<file path="config.mk">
export PLATFORM = ihp-sg13g2
export DESIGN_NAME = pipeline_hazard_ctrl
export DESIGN_NICKNAME = d
export VERILOG_FILES = /design/src/rtl/pipeline_hazard_ctrl_pkg.sv /design/src/rtl/pipeline_hazard_ctrl_detect.sv /design/src/rtl/pipeline_hazard_ctrl.sv
export SDC_FILE = /design/constraint.sdc
export NUM_CORES = 1
export LEC_CHECK = 0
export CAP_MARGIN = 20
export CORE_MARGIN = 22
export CORE_UTILIZATION = 50
export DETAILED_ROUTE_END_ITERATION = 10
export DONT_BUFFER_PORTS = 1
export PLACE_DENSITY = 0.79
export SLEW_MARGIN = 20
export SYNTH_ARGS = -nofsm -noshare
export SYNTH_HDL_FRONTEND = slang
export SYNTH_SLANG_ARGS = --single-unit
</file>
<file path="constraint.sdc">
create_clock -name clk -period 4 [get_ports clk]
set_input_delay 0.4 -clock clk [delete_from_list [all_inputs] [get_ports clk]]
set_output_delay 0.4 -clock clk [all_outputs]
set_load 0.1 [all_outputs]
</file>
<file path="src/rtl/pipeline_hazard_ctrl_pkg.sv">
// ---------------------------------------------------------------------------
// hazard_pkg
//   Shared types and constants for the pipeline hazard controller.
//   hz_state_e : sequencer state (RUN, LU_STALL, MEM_WAIT)
//   REG_ZERO   : architectural x0, never a real producer of a value
// ---------------------------------------------------------------------------
package hazard_pkg;

  typedef enum logic [1:0] {
    RUN      = 2'd0,
    LU_STALL = 2'd1,
    MEM_WAIT = 2'd2
  } hz_state_e;

  localparam logic [4:0] REG_ZERO = 5'd0;

endpackage

</file>
<file path="src/rtl/pipeline_hazard_ctrl_detect.sv">
// ---------------------------------------------------------------------------
// hazard_detect
//   Purely combinational load-use comparator. Flags when the instruction in
//   ID reads a register that the load currently in EX is about to write.
//   Ports:
//     id_rs1, id_rs2         : source registers of the ID instruction
//     id_use_rs1, id_use_rs2 : ID instruction actually reads that source
//     ex_rd                  : destination of the EX instruction
//     ex_memread             : EX instruction is a load
//     lu_hit                 : load-use hazard present this cycle
// ---------------------------------------------------------------------------
module hazard_detect
  import hazard_pkg::*;
(
  input  logic [4:0] id_rs1,
  input  logic [4:0] id_rs2,
  input  logic       id_use_rs1,
  input  logic       id_use_rs2,
  input  logic [4:0] ex_rd,
  input  logic       ex_memread,
  output logic       lu_hit
);

  logic rs1_match;
  logic rs2_match;

  assign rs1_match = id_use_rs1 && (id_rs1 == ex_rd);
  assign rs2_match = id_use_rs2 && (id_rs2 == ex_rd);

  // A load to x0 writes nothing, so a consumer of x0 never has to wait.
  assign lu_hit = ex_memread && (ex_rd != REG_ZERO) && (rs1_match || rs2_match);

endmodule

</file>
<file path="src/rtl/pipeline_hazard_ctrl.sv">
// ---------------------------------------------------------------------------
// pipeline_hazard_ctrl
//   Central stall/flush sequencer for the 5-stage RV32 core. Each cycle it
//   decides whether PC, IF/ID, ID/EX, EX/MEM and MEM/WB advance, hold, take a
//   bubble or flush. Event priority: DM freeze > redirect > load-use > fetch
//   wait. Control outputs are combinational (same-cycle effect); only the
//   state, the two internal counters, stall_cycles and timeout_err are
//   registered.
//   Parameters:
//     LU_PENALTY   : bubble cycles per load-use hazard (1..3)
//     WAIT_TIMEOUT : frozen DM cycles tolerated before timeout_err (1..65535)
//   Ports:
//     clk, rst                       : clock, synchronous active-high reset
//     id_rs1/id_rs2/id_use_rs1/2     : ID-stage source operands
//     ex_rd/ex_memread/ex_redirect   : EX-stage destination, load, redirect
//     im_busy                        : no valid fetch this cycle
//     dm_req/dm_ack                  : data-memory handshake in MEM
//     pc_hold, ifid_hold, ifid_flush : PC and IF/ID control
//     idex_hold/bubble/flush         : ID/EX NOP, selMuxNop and flush inputs
//     exmem_hold, memwb_bubble       : later-stage control during a freeze
//     timeout_err                    : sticky DM wait timeout
//     stall_cycles                   : count of cycles with pc_hold=1
// ---------------------------------------------------------------------------
module pipeline_hazard_ctrl
  import hazard_pkg::*;
#(
  parameter int unsigned LU_PENALTY   = 1,
  parameter int unsigned WAIT_TIMEOUT = 255
) (
  input  logic        clk,
  input  logic        rst,
  input  logic [4:0]  id_rs1,
  input  logic [4:0]  id_rs2,
  input  logic        id_use_rs1,
  input  logic        id_use_rs2,
  input  logic [4:0]  ex_rd,
  input  logic        ex_memread,
  input  logic        ex_redirect,
  input  logic        im_busy,
  input  logic        dm_req,
  input  logic        dm_ack,
  output logic        pc_hold,
  output logic        ifid_hold,
  output logic        ifid_flush,
  output logic        idex_hold,
  output logic        idex_bubble,
  output logic        idex_flush,
  output logic        exmem_hold,
  output logic        memwb_bubble,
  output logic        timeout_err,
  output logic [31:0] stall_cycles
);

  localparam logic [16:0] WAIT_LIMIT = 17'(WAIT_TIMEOUT);
  localparam logic [1:0]  LU_RELOAD  = 2'(LU_PENALTY - 1);

  hz_state_e   state;
  logic [1:0]  lu_cnt;
  logic [15:0] wait_cnt;
  logic [16:0] wait_inc;

  logic lu_hit;
  logic in_lu;
  logic freeze;
  logic redirect;
  logic lu_stall;
  logic fetch_wait;
  logic active;

  hazard_detect u_detect (
    .id_rs1     (id_rs1),
    .id_rs2     (id_rs2),
    .id_use_rs1 (id_use_rs1),
    .id_use_rs2 (id_use_rs2),
    .ex_rd      (ex_rd),
    .ex_memread (ex_memread),
    .lu_hit     (lu_hit)
  );

  // Event decode in priority order; each event masks all lower ones, which
  // keeps hold, flush and bubble mutually exclusive per register.
  // Once timeout_err is set the freeze is permanently disabled so a dead DM
  // cannot lock up the core.
  assign in_lu      = (state == LU_STALL);
  assign freeze     = dm_req && !dm_ack && !timeout_err;
  assign redirect   = ex_redirect && !freeze;
  // Outside LU_STALL (including the cycle a freeze releases) a fresh
  // comparator hit starts a new penalty; inside LU_STALL the stall simply
  // continues until its count expires.
  assign lu_stall   = !freeze && !redirect && (in_lu || lu_hit);
  assign fetch_wait = !freeze && !redirect && !lu_stall && im_busy;
  assign active     = !rst;

  assign pc_hold      = active && (freeze || lu_stall || fetch_wait);
  assign ifid_hold    = active && (freeze || lu_stall);
  assign ifid_flush   = active && (redirect || fetch_wait);
  assign idex_hold    = active && freeze;
  assign idex_bubble  = active && lu_stall;
  assign idex_flush   = active && redirect;
  assign exmem_hold   = active && freeze;
  assign memwb_bubble = active && freeze;

  assign wait_inc = {1'b0, wait_cnt} + 17'd1;

  always_ff @(posedge clk) begin
    if (rst) begin
      state        <= RUN;
      lu_cnt       <= 2'd0;
      wait_cnt     <= 16'd0;
      stall_cycles <= 32'd0;
      timeout_err  <= 1'b0;
    end else begin
      if (pc_hold) begin
        stall_cycles <= stall_cycles + 32'd1;
      end

      if (freeze) begin
        // Any pending load-use penalty is dropped: the load is still held in
        // EX and the hazard is re-detected once the freeze releases.
        lu_cnt <= 2'd0;
        if (wait_inc == WAIT_LIMIT) begin
          timeout_err <= 1'b1;
          wait_cnt    <= 16'd0;
          state       <= RUN;
        end else begin
          wait_cnt <= wait_inc[15:0];
          state    <= MEM_WAIT;
        end
      end else begin
        wait_cnt <= 16'd0;
        if (redirect) begin
          state  <= RUN;
          lu_cnt <= 2'd0;
        end else if (lu_stall && in_lu) begin
          if (lu_cnt == 2'd1) begin
            state  <= RUN;
            lu_cnt <= 2'd0;
          end else begin
            lu_cnt <= lu_cnt - 2'd1;
          end
        end else if (lu_stall && (LU_RELOAD != 2'd0)) begin
          state  <= LU_STALL;
          lu_cnt <= LU_RELOAD;
        end else begin
          state  <= RUN;
          lu_cnt <= 2'd0;
        end
      end
    end
  end

endmodule
</file>
==> results.py, run 1 <==
metrics = {
    "timing": {
        "final_max_slew_viol_count": 0,
        "finalSetupTns_ns": 0,
        "finalSetupViolCount": 0,
        "tightest_slew_ns": 0.876,
        "drv_fanout": 0,
        "fin_crit_ns": 2.48,
        "max-slew-margin-rel_pct": 65.1,
        "max_freq_ghz": 0.404,
        "fin_ws_ns": 1.52,
        "fin_worst_skew_ns": 0.00597,
        "rsz0062_at_grt": "no",
        "hold_viol": 0,
        "fin_crit_sh_pct": 61.9,
        "holdWs_ns": 0.222,
    },
    "power_and_ir_drop": {
        "peakVddDrop_v": 0.000884,
        "power_per_cell_area_mw_per_mm2": 161,
        "total_power_uw": 915,
        "leakage_nw": 315,
    },
    "grt": {
        "grt_pass1_vias": 2267,
        "grt.overflow.total": 0,
        "grt_pass1_wl_mm": 14.5,
        "grt_max_degree": 46,
        "antenna_found_initial": 0,
        "grt.total_usage_pct": 5.97,
    },
    "flow_run": {
        "drv_cap": 0,
    },
    "layout": {
        "layout_common_cells": "dfrbpq_1 (49), tiehi (49), inv_1 (40)",
        "diodes": 0,
        "areaGrowthSynthToFinish_pct": 7.09,
        "utilization_pct": 54.1,
        "drive_gt1_share_pct": 4.06,
        "nNetsFinal": 413,
    },
    "clock_tree": {
        "cts_hold_buf": 0,
        "cts-root-buf": "buf_4",
        "cts.sinks": 49,
        "postCtsSetupRepairBufs": 0,
        "tritoncts": "done",
        "clk_pin_slew_worst_paths_ns": 0.05,
        "cts_resized": 0,
        "clock_latency_ns": 0.23,
        "cts_buffer_depth": 2,
        "tritoncts.num_buffers": 9,
        "cts.htree.levels": 3,
    },
    "floorplan": {
        "pin_count": 65,
        "die_area_mm2": 0.0216,
        "chipWidth_um": 147,
        "die_h_um": 147,
        "initial_core_util_pct": 50.5,
        "core_mm2": 0.0105,
        "rows": 27,
        "taps": 0,
    },
    "synth": {
        "syn-cell-area_mm2": 0.00529,
        "seq_area_frac_synth_pct": 45.3,
        "syn_area_per_cell_um2": 15.9,
        "yosys_warnings": 1,
        "syn_inst": 334,
        "synth_ff_type": "dfrbpq_1",
        "yosysUniqueCellTypes": 29,
        "yosys_register_bits": 49,
    },
    "place": {
        "hpwlAfterDp_mm": 7.04,
        "io_buffers": 0,
        "gp_routability_congestion": 0.526,
        "post-place-ws_ns": 1.69,
    },
    "critical_path": {
        "crit_slowest_cell": "nor2b_1",
        "max_stage_delay_ns": 0.76,
        "endpoint": "pc_hold",
        "critPathCaptureType": "primary output",
        "required_ns": 3.60,
        "cp-startpoint": "timeout_err$_SDFFE_PP0P_",
        "reg2reg_depth": 7,
        "timing.rr.start": "stall_cycles[1]$_SDFFE_PP0P_",
        "cp_top_family": "simple AND/OR/NAND/NOR gates",
        "crit_buf_inv": 0,
        "cp_max_fo": 5,
        "worst-setup-path-type": "reg2out",
        "worstSetupStartpointType": "flop",
        "crit_chain": "nor3_1 > a21oi_1 > o21ai_1 > nor2b_1",
        "cp.depth": 4,
        "rrSetupSlack_ns": 1.66,
        "r2r-end": "stall_cycles[27]$_SDFFE_PP0P_",
        "cp.arrival_ns": 2.08,
    },
    "outcome": {
        "status": "finished, final reports clean",
    },
    "route": {
        "wl_metal3_mm": 3.49,
        "drt_first_pass_iters": 4,
        "detail-route-antenna-nets": 0,
        "wl_metal4_um": 167,
        "wl_metal2_mm": 5.40,
        "vias": 2267,
        "avgRoutedWirePerCell_um": 23.0,
        "drt_iter0_drc": 84,
        "remaining_drc_errors": 0,
        "wl_mm": 9.06,
        "viasPerCell": 5.75,
    },
    "hold_path": {
        "hold_class": "in2reg",
    },
}
[flip-flops by register name (all words and copies together) (netlist names)]
name	flops
timeout_err	1
wait_cnt	16
stall_cycles	32
[worst register-to-register path: cells and delay by family, from the launching register on]
| family | cells | stage delay (ns) |
|---|---|---|
| buf+inv | 1 | 0.18 |
| compound gates | 2 | 0.21 |
| flops | 1 | 0.49 |
| simple gates | 4 | 1.34 |
[metal layers]
layer   vias to the layer above  global-route usage, %  part of all wire (%)
Metal1                     1249                      -                     -
Metal2                      990                   16.5                    60
Metal3                       28                   8.38                    39
Metal4                        0                      0                   1.8
Metal5                        -                      0                     0
[layout make-up]
cell class	count	area, um2
inverters	33	180
repair buffers	15	125
clock inverters	7	38.1
tie cells	49	356
clock buffers	9	131
fillers	599	4810
flip-flops and latches	49	2400
multi-input cells	232	2440
[synth_stat cells, types with 2 or more instances]
master    count  area share [%]
a21oi_1      30             5.1
nor4_1       12             2.5
inv_1        33             3.4
buf_1        10             1.4
buf_8         7             3.1
nand4_1       6             1.2
nor4_2        4             1.6
buf_4         2            0.55
nand2b_1      8             1.4
or2_1         2            0.34
and3_1        2            0.48
xor2_1       15             4.1
and2_1        7             1.2
nand3_1      39             6.7
xnor2_1       8             2.2
nor3_1       16             2.7
nor2_1       27             3.7
and4_1        3            0.82
dfrbpq_1     49              45
o21ai_1       3            0.51
nand2_1       9             1.2
nor2b_1       5            0.86
mux2_1        6             2.1
a21o_1       26             6.2
[worst min path at each step]
stage | cells after the start | slack, ns | from | end
global route | 1 | 0.22 | rst | stall_cycles[8]$_SDFFE_PP0P_
floorplan | 1 | 0.28 | wait_cnt[0]$_SDFF_PP0_ | wait_cnt[0]$_SDFF_PP0_
global placement | 2 | 0.30 | wait_cnt[14]$_SDFF_PP0_ | wait_cnt[14]$_SDFF_PP0_
CTS | 1 | 0.22 | rst | stall_cycles[31]$_SDFFE_PP0P_
finish | 1 | 0.22 | rst | stall_cycles[29]$_SDFFE_PP0P_
detailed placement | 1 | 0.31 | wait_cnt[0]$_SDFF_PP0_ | wait_cnt[0]$_SDFF_PP0_
[power breakdown]
group          switching (mW)  total [mW]  internal, mW
logic                  0.0331      0.0447        0.0115
clock network           0.111       0.199        0.0882
registers             0.00822       0.671         0.663
[through the flow]
stage / cell area (um2) / cells
final: 5670 / 394
after global routing: 5670 / 394
after CTS: 5670 / 394
after detailed placement: 5500 / 378
after global placement: 5500 / 378
after floorplan: 5640 / 382
[kinds of logic after synthesis]
kind of cell	after synthesis	synth area share, %
AOI/OAI and AO/OA	60	12.1
buffers and inverters	52	8.43
muxes	6	2.06
and+or+nand+nor	143	25.6
DFF	49	45.3
xor gates and xnor gates	23	6.31
other	1	0.137
Note: power is estimated with default switching activity, not from simulation.
==> inputs of run 2 (changes only) <==
--- a/config.mk
+++ b/config.mk
@@ -10,7 +10,7 @@
 export CORE_UTILIZATION = 50
 export DETAILED_ROUTE_END_ITERATION = 10
 export DONT_BUFFER_PORTS = 1
-export PLACE_DENSITY = 0.79
+export PLACE_DENSITY = 0.82
 export SLEW_MARGIN = 20
 export SYNTH_ARGS = -nofsm -noshare
 export SYNTH_HDL_FRONTEND = slang
==> constraint.sdc (replaced) <==
create_clock -name clk -period 2 [get_ports clk]
set_input_delay 0.2 -clock clk [delete_from_list [all_inputs] [get_ports clk]]
set_output_delay 0.2 -clock clk [all_outputs]
set_load 0.1 [all_outputs]
==> results.py, run 2 (synthesis gave the netlist of run 1 again) <==
metrics = {
    "critical_path": {
        "worst-setup-path-type": "reg2reg",
        "worstSetupStartpointType": "flop",
        "cp_max_fo": 8,
        "max_stage_delay_ns": 0.35,
        "crit_buf_inv": 1,
        "cp.arrival_ns": 1.68,
        "critPathCaptureType": "flop",
        "crit_chain": "and4_2 > nand4_1 > or4_2 > buf_1 > nor3_1 > nand3_1 > a21oi_1",
        "required_ns": 2.10,
        "cp_top_family": "simple AND/OR/NAND/NOR gates",
        "crit_slowest_cell": "or4_2",
    },
    "grt": {
        "grt_busiest_layer": "Metal2",
        "grt_max_degree": 46,
        "grt_pass1_vias": 2464,
        "grt.total_usage_pct": 6.23,
        "grt_pass1_wl_mm": 15.2,
        "grt_use_metal4_pct": 0,
        "antenna_found_initial": 0,
        "grtUsagemetal3_pct": 9.11,
        "grt.overflow.total": 0,
        "grt_use_metal2_pct": 16.8,
    },
    "route": {
        "remaining_drc_errors": 0,
        "wl_metal3_mm": 3.92,
        "wl_metal4_um": 298,
        "avgRoutedWirePerCell_um": 22.0,
        "wl_mm": 9.44,
        "vias": 2429,
        "wl_metal2_mm": 5.22,
        "drt_iter0_drc": 199,
        "viasPerCell": 5.65,
        "drt_first_pass_iters": 4,
        "detail-route-antenna-nets": 0,
    },
    "floorplan": {
        "die_h_um": 147,
        "taps": 0,
        "die_area_mm2": 0.0216,
        "initial_core_util_pct": 50.5,
        "core_mm2": 0.0105,
        "pin_count": 65,
        "rows": 27,
        "chipWidth_um": 147,
    },
    "clock_tree": {
        "cts_resized": 0,
        "cts.htree.levels": 3,
        "postCtsSetupRepairBufs": 0,
        "cts-root-buf": "buf_4",
        "cts.sinks": 49,
        "cts_hold_buf": 0,
        "tritoncts": "done",
        "clock_latency_ns": 0.23,
        "tritoncts.num_buffers": 9,
        "cts_buffer_depth": 2,
        "clk_pin_slew_worst_paths_ns": 0.05,
    },
    "timing": {
        "fin_worst_skew_ns": 0.00456,
        "hold_viol": 0,
        "fin_crit_ns": 1.58,
        "tightest_slew_ns": 0.480,
        "final_max_slew_viol_count": 0,
        "rsz0062_at_grt": "no",
        "finalSetupViolCount": 0,
        "fin_crit_sh_pct": 79.2,
        "max_freq_ghz": 0.632,
        "finalSetupTns_ns": 0,
        "max-slew-margin-rel_pct": 80.9,
        "drv_fanout": 0,
    },
    "layout": {
        "layoutNonFillerInstCount": 430,
        "reg.largest.list": "stall_cycles (32), wait_cnt (16), timeout_err (1)",
        "diodes": 0,
        "areaGrowthSynthToFinish_pct": 12.6,
        "nNetsFinal": 449,
        "top_register": "stall_cycles",
        "drive_gt1_share_pct": 4.65,
        "layout_common_cells": "dfrbpq_1 (49), tiehi (49), buf_1 (47)",
        "fillers": 588,
        "largest_reg_flops": 32,
    },
    "power_and_ir_drop": {
        "power_per_cell_area_mw_per_mm2": 308,
        "netSwitchingPower_uw": 304,
        "p_comb_share_pct": 6.0,
        "p_seq_share_pct": 72.3,
        "peakVddDrop_v": 0.00348,
        "power.internal_mw": 1.53,
        "leakage_nw": 300,
        "clock_power_share_pct": 21.7,
        "switching_share_pct": 16.6,
    },
    "place": {
        "gp_routability_congestion": 0.547,
        "hpwlAfterDp_mm": 7.56,
        "dp_cells": 414,
        "io_buffers": 0,
    },
    "flow_run": {
        "drv_cap": 0,
    },
    "outcome": {
        "status": "finished, final reports clean",
    },
    "hold_path": {
        "hold_class": "in2reg",
    },
}
-- run 2: power by group through the flow --
| stage | Sequential (mW) | Combinational, mW | Clock, mW |
|---|---|---|---|
| after CTS | 1.33 | 0.110 | 0.417 |
| after detailed placement | 1.35 | 0.109 | 0 |
| after floorplan | 1.36 | 0.0939 | 0 |
| final | 1.33 | 0.110 | 0.397 |
| after global placement | 1.35 | 0.107 | 0 |
| after global routing | 1.32 | 0.121 | 0.448 |
-- run 2: area by class of cell --
class,count,area (um2),area share (%)
multi-input cells,232,2450,41.0
repair buffers,51,412,6.91
tie cells,49,356,5.96
clock inverters,7,38.1,0.639
clock buffers,9,131,2.19
inverters,33,180,3.01
flip-flops and latches,49,2400,40.2
-- run 2: routing by layer --
layer	share of wire, %	up-vias
Metal3	42	39
Metal4	3.2	0
Metal2	55	1070
Metal1	-	1320
Metal5	0	-
-- run 2: through the flow --
| step | hold slack (ns) | power (mW) | instance area (um2) | setup slack (ns) | util [%] |
|---|---|---|---|---|---|
| floorplan | 0.282 | 1.45 | 5650 | 0.0123 | - |
| global placement | 0.275 | 1.45 | 5800 | 0.436 | 55.3 |
| detailed placement | 0.274 | 1.46 | 5800 | 0.430 | 55.3 |
| CTS | 0.0208 | 1.85 | 5960 | 0.395 | 56.9 |
| global route | 0.0193 | 1.89 | 5960 | 0.292 | 56.9 |
| finish | 0.0197 | 1.83 | 5960 | 0.417 | 56.9 |
-- run 2: final timing paths --
kind	startpoint	to	slack (ns)	cells past startpoint
worst min-delay path	rst	stall_cycles[2]$_SDFFE_PP0P_	0.02	1
worst max-delay path	stall_cycles[3]$_SDFFE_PP0P_	stall_cycles[19]$_SDFFE_PP0P_	0.42	7
worst max register to register	stall_cycles[3]$_SDFFE_PP0P_	stall_cycles[19]$_SDFFE_PP0P_	0.42	7
worst min register to register	wait_cnt[0]$_SDFF_PP0_	wait_cnt[0]$_SDFF_PP0_	0.33	1
-- run 2: worst register-to-register path, stage delays in order (launching register included) --
cell      delay (ns)
dfrbpq_1        0.19
and4_2          0.21
nand4_1         0.15
or4_2           0.35
buf_1           0.17
nor3_1          0.15
nand3_1         0.12
a21oi_1         0.11
==> inputs of run 3 (changes only) <==
--- a/config.mk
+++ b/config.mk
@@ -10,7 +10,7 @@
 export CORE_UTILIZATION = 50
 export DETAILED_ROUTE_END_ITERATION = 10
 export DONT_BUFFER_PORTS = 1
-export PLACE_DENSITY = 0.82
+export PLACE_DENSITY = 0.79
 export SLEW_MARGIN = 20
 export SYNTH_ARGS = -nofsm -noshare
 export SYNTH_HDL_FRONTEND = slang
==> constraint.sdc (replaced) <==
create_clock -name clk -period 1.49 [get_ports clk]
set_input_delay 0.149 -clock clk [delete_from_list [all_inputs] [get_ports clk]]
set_output_delay 0.149 -clock clk [all_outputs]
set_load 0.1 [all_outputs]
==> results.py, run 3 (synthesis gave the netlist of run 1 again) <==
metrics = {
    "grt": {
        "grt_pass1_vias": 2477,
        "grt.overflow.total": 0,
        "grt.total_usage_pct": 6.23,
        "grt_pass1_wl_mm": 15.1,
        "grt_max_degree": 24,
        "antenna_found_initial": 0,
    },
    "clock_tree": {
        "cts_buffer_depth": 2,
        "cts-root-buf": "buf_4",
        "clk_pin_slew_worst_paths_ns": 0.05,
        "tritoncts.num_buffers": 9,
        "clock_latency_ns": 0.23,
        "cts.sinks": 49,
        "tritoncts": "done",
        "cts.htree.levels": 3,
    },
    "route": {
        "detail-route-antenna-nets": 0,
        "avgRoutedWirePerCell_um": 21.8,
        "wl_mm": 9.81,
        "viasPerCell": 5.54,
        "wl_metal2_mm": 5.29,
        "wl_metal3_mm": 4.38,
        "drt_first_pass_iters": 4,
        "drt_iter0_drc": 139,
        "remaining_drc_errors": 0,
        "wl_metal4_um": 144,
        "vias": 2493,
    },
    "floorplan": {
        "rows": 27,
        "chipWidth_um": 147,
        "die_h_um": 147,
        "taps": 0,
        "core_mm2": 0.0105,
        "pin_count": 65,
        "initial_core_util_pct": 50.5,
        "die_area_mm2": 0.0216,
    },
    "timing": {
        "fin_crit_ns": 1.38,
        "fin_worst_skew_ns": 0.00246,
        "hold_viol": 0,
        "finalSetupViolCount": 0,
        "max-slew-margin-rel_pct": 80.4,
        "rsz0062_at_grt": "no",
        "drv_fanout": 0,
        "fin_ws_ns": 0.107,
        "final_max_slew_viol_count": 0,
        "tightest_slew_ns": 0.492,
        "max_freq_ghz": 0.723,
        "fin_crit_sh_pct": 92.8,
    },
    "place": {
        "io_buffers": 0,
        "post-place-ws_ns": 0.0874,
        "hpwlAfterDp_mm": 7.48,
        "gp_routability_congestion": 0.612,
        "dp_cells": 426,
    },
    "power_and_ir_drop": {
        "netSwitchingPower_uw": 412,
        "switching_share_pct": 16.6,
        "leakage_nw": 285,
        "p_seq_share_pct": 71.7,
        "clock_power_share_pct": 21.0,
        "peakVddDrop_v": 0.00360,
        "p_comb_share_pct": 7.2,
        "power_per_cell_area_mw_per_mm2": 393,
        "power.internal_mw": 2.08,
    },
    "flow_run": {
        "drv_cap": 0,
    },
    "critical_path": {
        "reg2reg_depth": 7,
        "crit_slowest_cell": "or4_2",
        "critPathCaptureType": "flop",
        "max_stage_delay_ns": 0.25,
        "worst-setup-path-type": "reg2reg",
        "cp_max_fo": 5,
        "cp.arrival_ns": 1.49,
        "required_ns": 1.60,
        "crit_chain": "and4_2 > nand4_1 > or4_2 > buf_1 > nor4_2 > nand3_1 > a21oi_1",
        "worstSetupStartpointType": "flop",
    },
    "layout": {
        "reg.largest.list": "stall_cycles (32), wait_cnt (16), timeout_err (1)",
        "multi_input_area_mm2": 0.00256,
        "layoutNonFillerInstCount": 450,
        "seq_area_mm2": 0.00243,
        "areaGrowthSynthToFinish_pct": 19.6,
        "layout_common_cells": "buf_1 (55), tiehi (49), inv_1 (39), nand3_1 (39), dfrbpq_1 (35)",
        "top_register": "stall_cycles",
        "layout_commonest_cell": "buf_1",
        "nNetsFinal": 469,
        "largest_reg_flops": 32,
        "fillers": 563,
        "drive_gt1_share_pct": 13.1,
        "diodes": 0,
    },
    "hold_path": {
        "hold_class": "in2reg",
        "holdPathStages": 3,
    },
    "outcome": {
        "status": "finished, final reports clean",
    },
}
[run 3: cell count changes in the layout (fill, tap and decap cells not counted), sizes merged]
cell and delta:
dlygate4sd3 +3, buf +17
[run 3: path summary, 6_finish.rpt]
kind                                      from                             to  slack (ns)
setup / recovery  stall_cycles[3]$_SDFFE_PP0P_  stall_cycles[20]$_SDFFE_PP0P_        0.11
hold / removal                          dm_ack       timeout_err$_SDFFE_PP0P_        0.07
setup reg to reg  stall_cycles[3]$_SDFFE_PP0P_  stall_cycles[20]$_SDFFE_PP0P_        0.11
hold reg to reg         wait_cnt[0]$_SDFF_PP0_         wait_cnt[0]$_SDFF_PP0_        0.32
[run 3: layout make-up]
class	count	area share, %
flip-flops and latches	49	38.3
tie cells	49	5.62
clock inverters	7	0.602
multi-input cells	232	40.4
repair buffers	71	10.1
clock buffers	9	2.06
inverters	33	2.87
[run 3: worst max-delay path, delay by kind of cell (launching register included)]
kind	cells	cell delay, ns
AO/OA/AOI/OAI	1	0.08
AND/OR/NAND/NOR	5	0.82
buffers and inverters	1	0.16
flip-flops	1	0.19
[run 3: repair_timing]
action | CTS | global route
setup buffers | 0 | 1
endpoints found under the hold margin | 23 | 0
gates resized for setup | 0 | 2
hold buffers | 3 | 0
setup endpoints to repair | 0 | 4
[run 3: stage by stage]
step / instance area (um2) / total power, mW / utilization [%] / hold slack, ns / TNS (ns)
after global routing: 6330 / 2.58 / 60.4 / 0.0522 / 0
after CTS: 6290 / 2.51 / 60.0 / 0.0547 / 0
final: 6330 / 2.49 / 60.4 / 0.0655 / 0
after global placement: 6070 / 1.97 / 57.9 / 0.234 / 0
after detailed placement: 6070 / 1.97 / 57.9 / 0.238 / 0
after floorplan: 5790 / 1.96 / - / 0.282 / -1.06
[run 3: per-layer routing]
| metal | GRT usage (%) | vias up | part of all wire (%) |
|---|---|---|---|
| Metal1 | - | 1364 | - |
| Metal2 | 15.9 | 1102 | 54 |
| Metal3 | 9.73 | 27 | 45 |
| Metal4 | 0 | 0 | 1.5 |
| Metal5 | 0 | - | 0 |
[run 3: power by group through the flow]
stage | combinational [mW] | sequential, mW | clock (mW)
floorplan | 0.129 | 1.83 | 0
global placement | 0.161 | 1.81 | 0
detailed placement | 0.163 | 1.81 | 0
CTS | 0.176 | 1.78 | 0.548
global route | 0.195 | 1.78 | 0.600
finish | 0.180 | 1.78 | 0.524
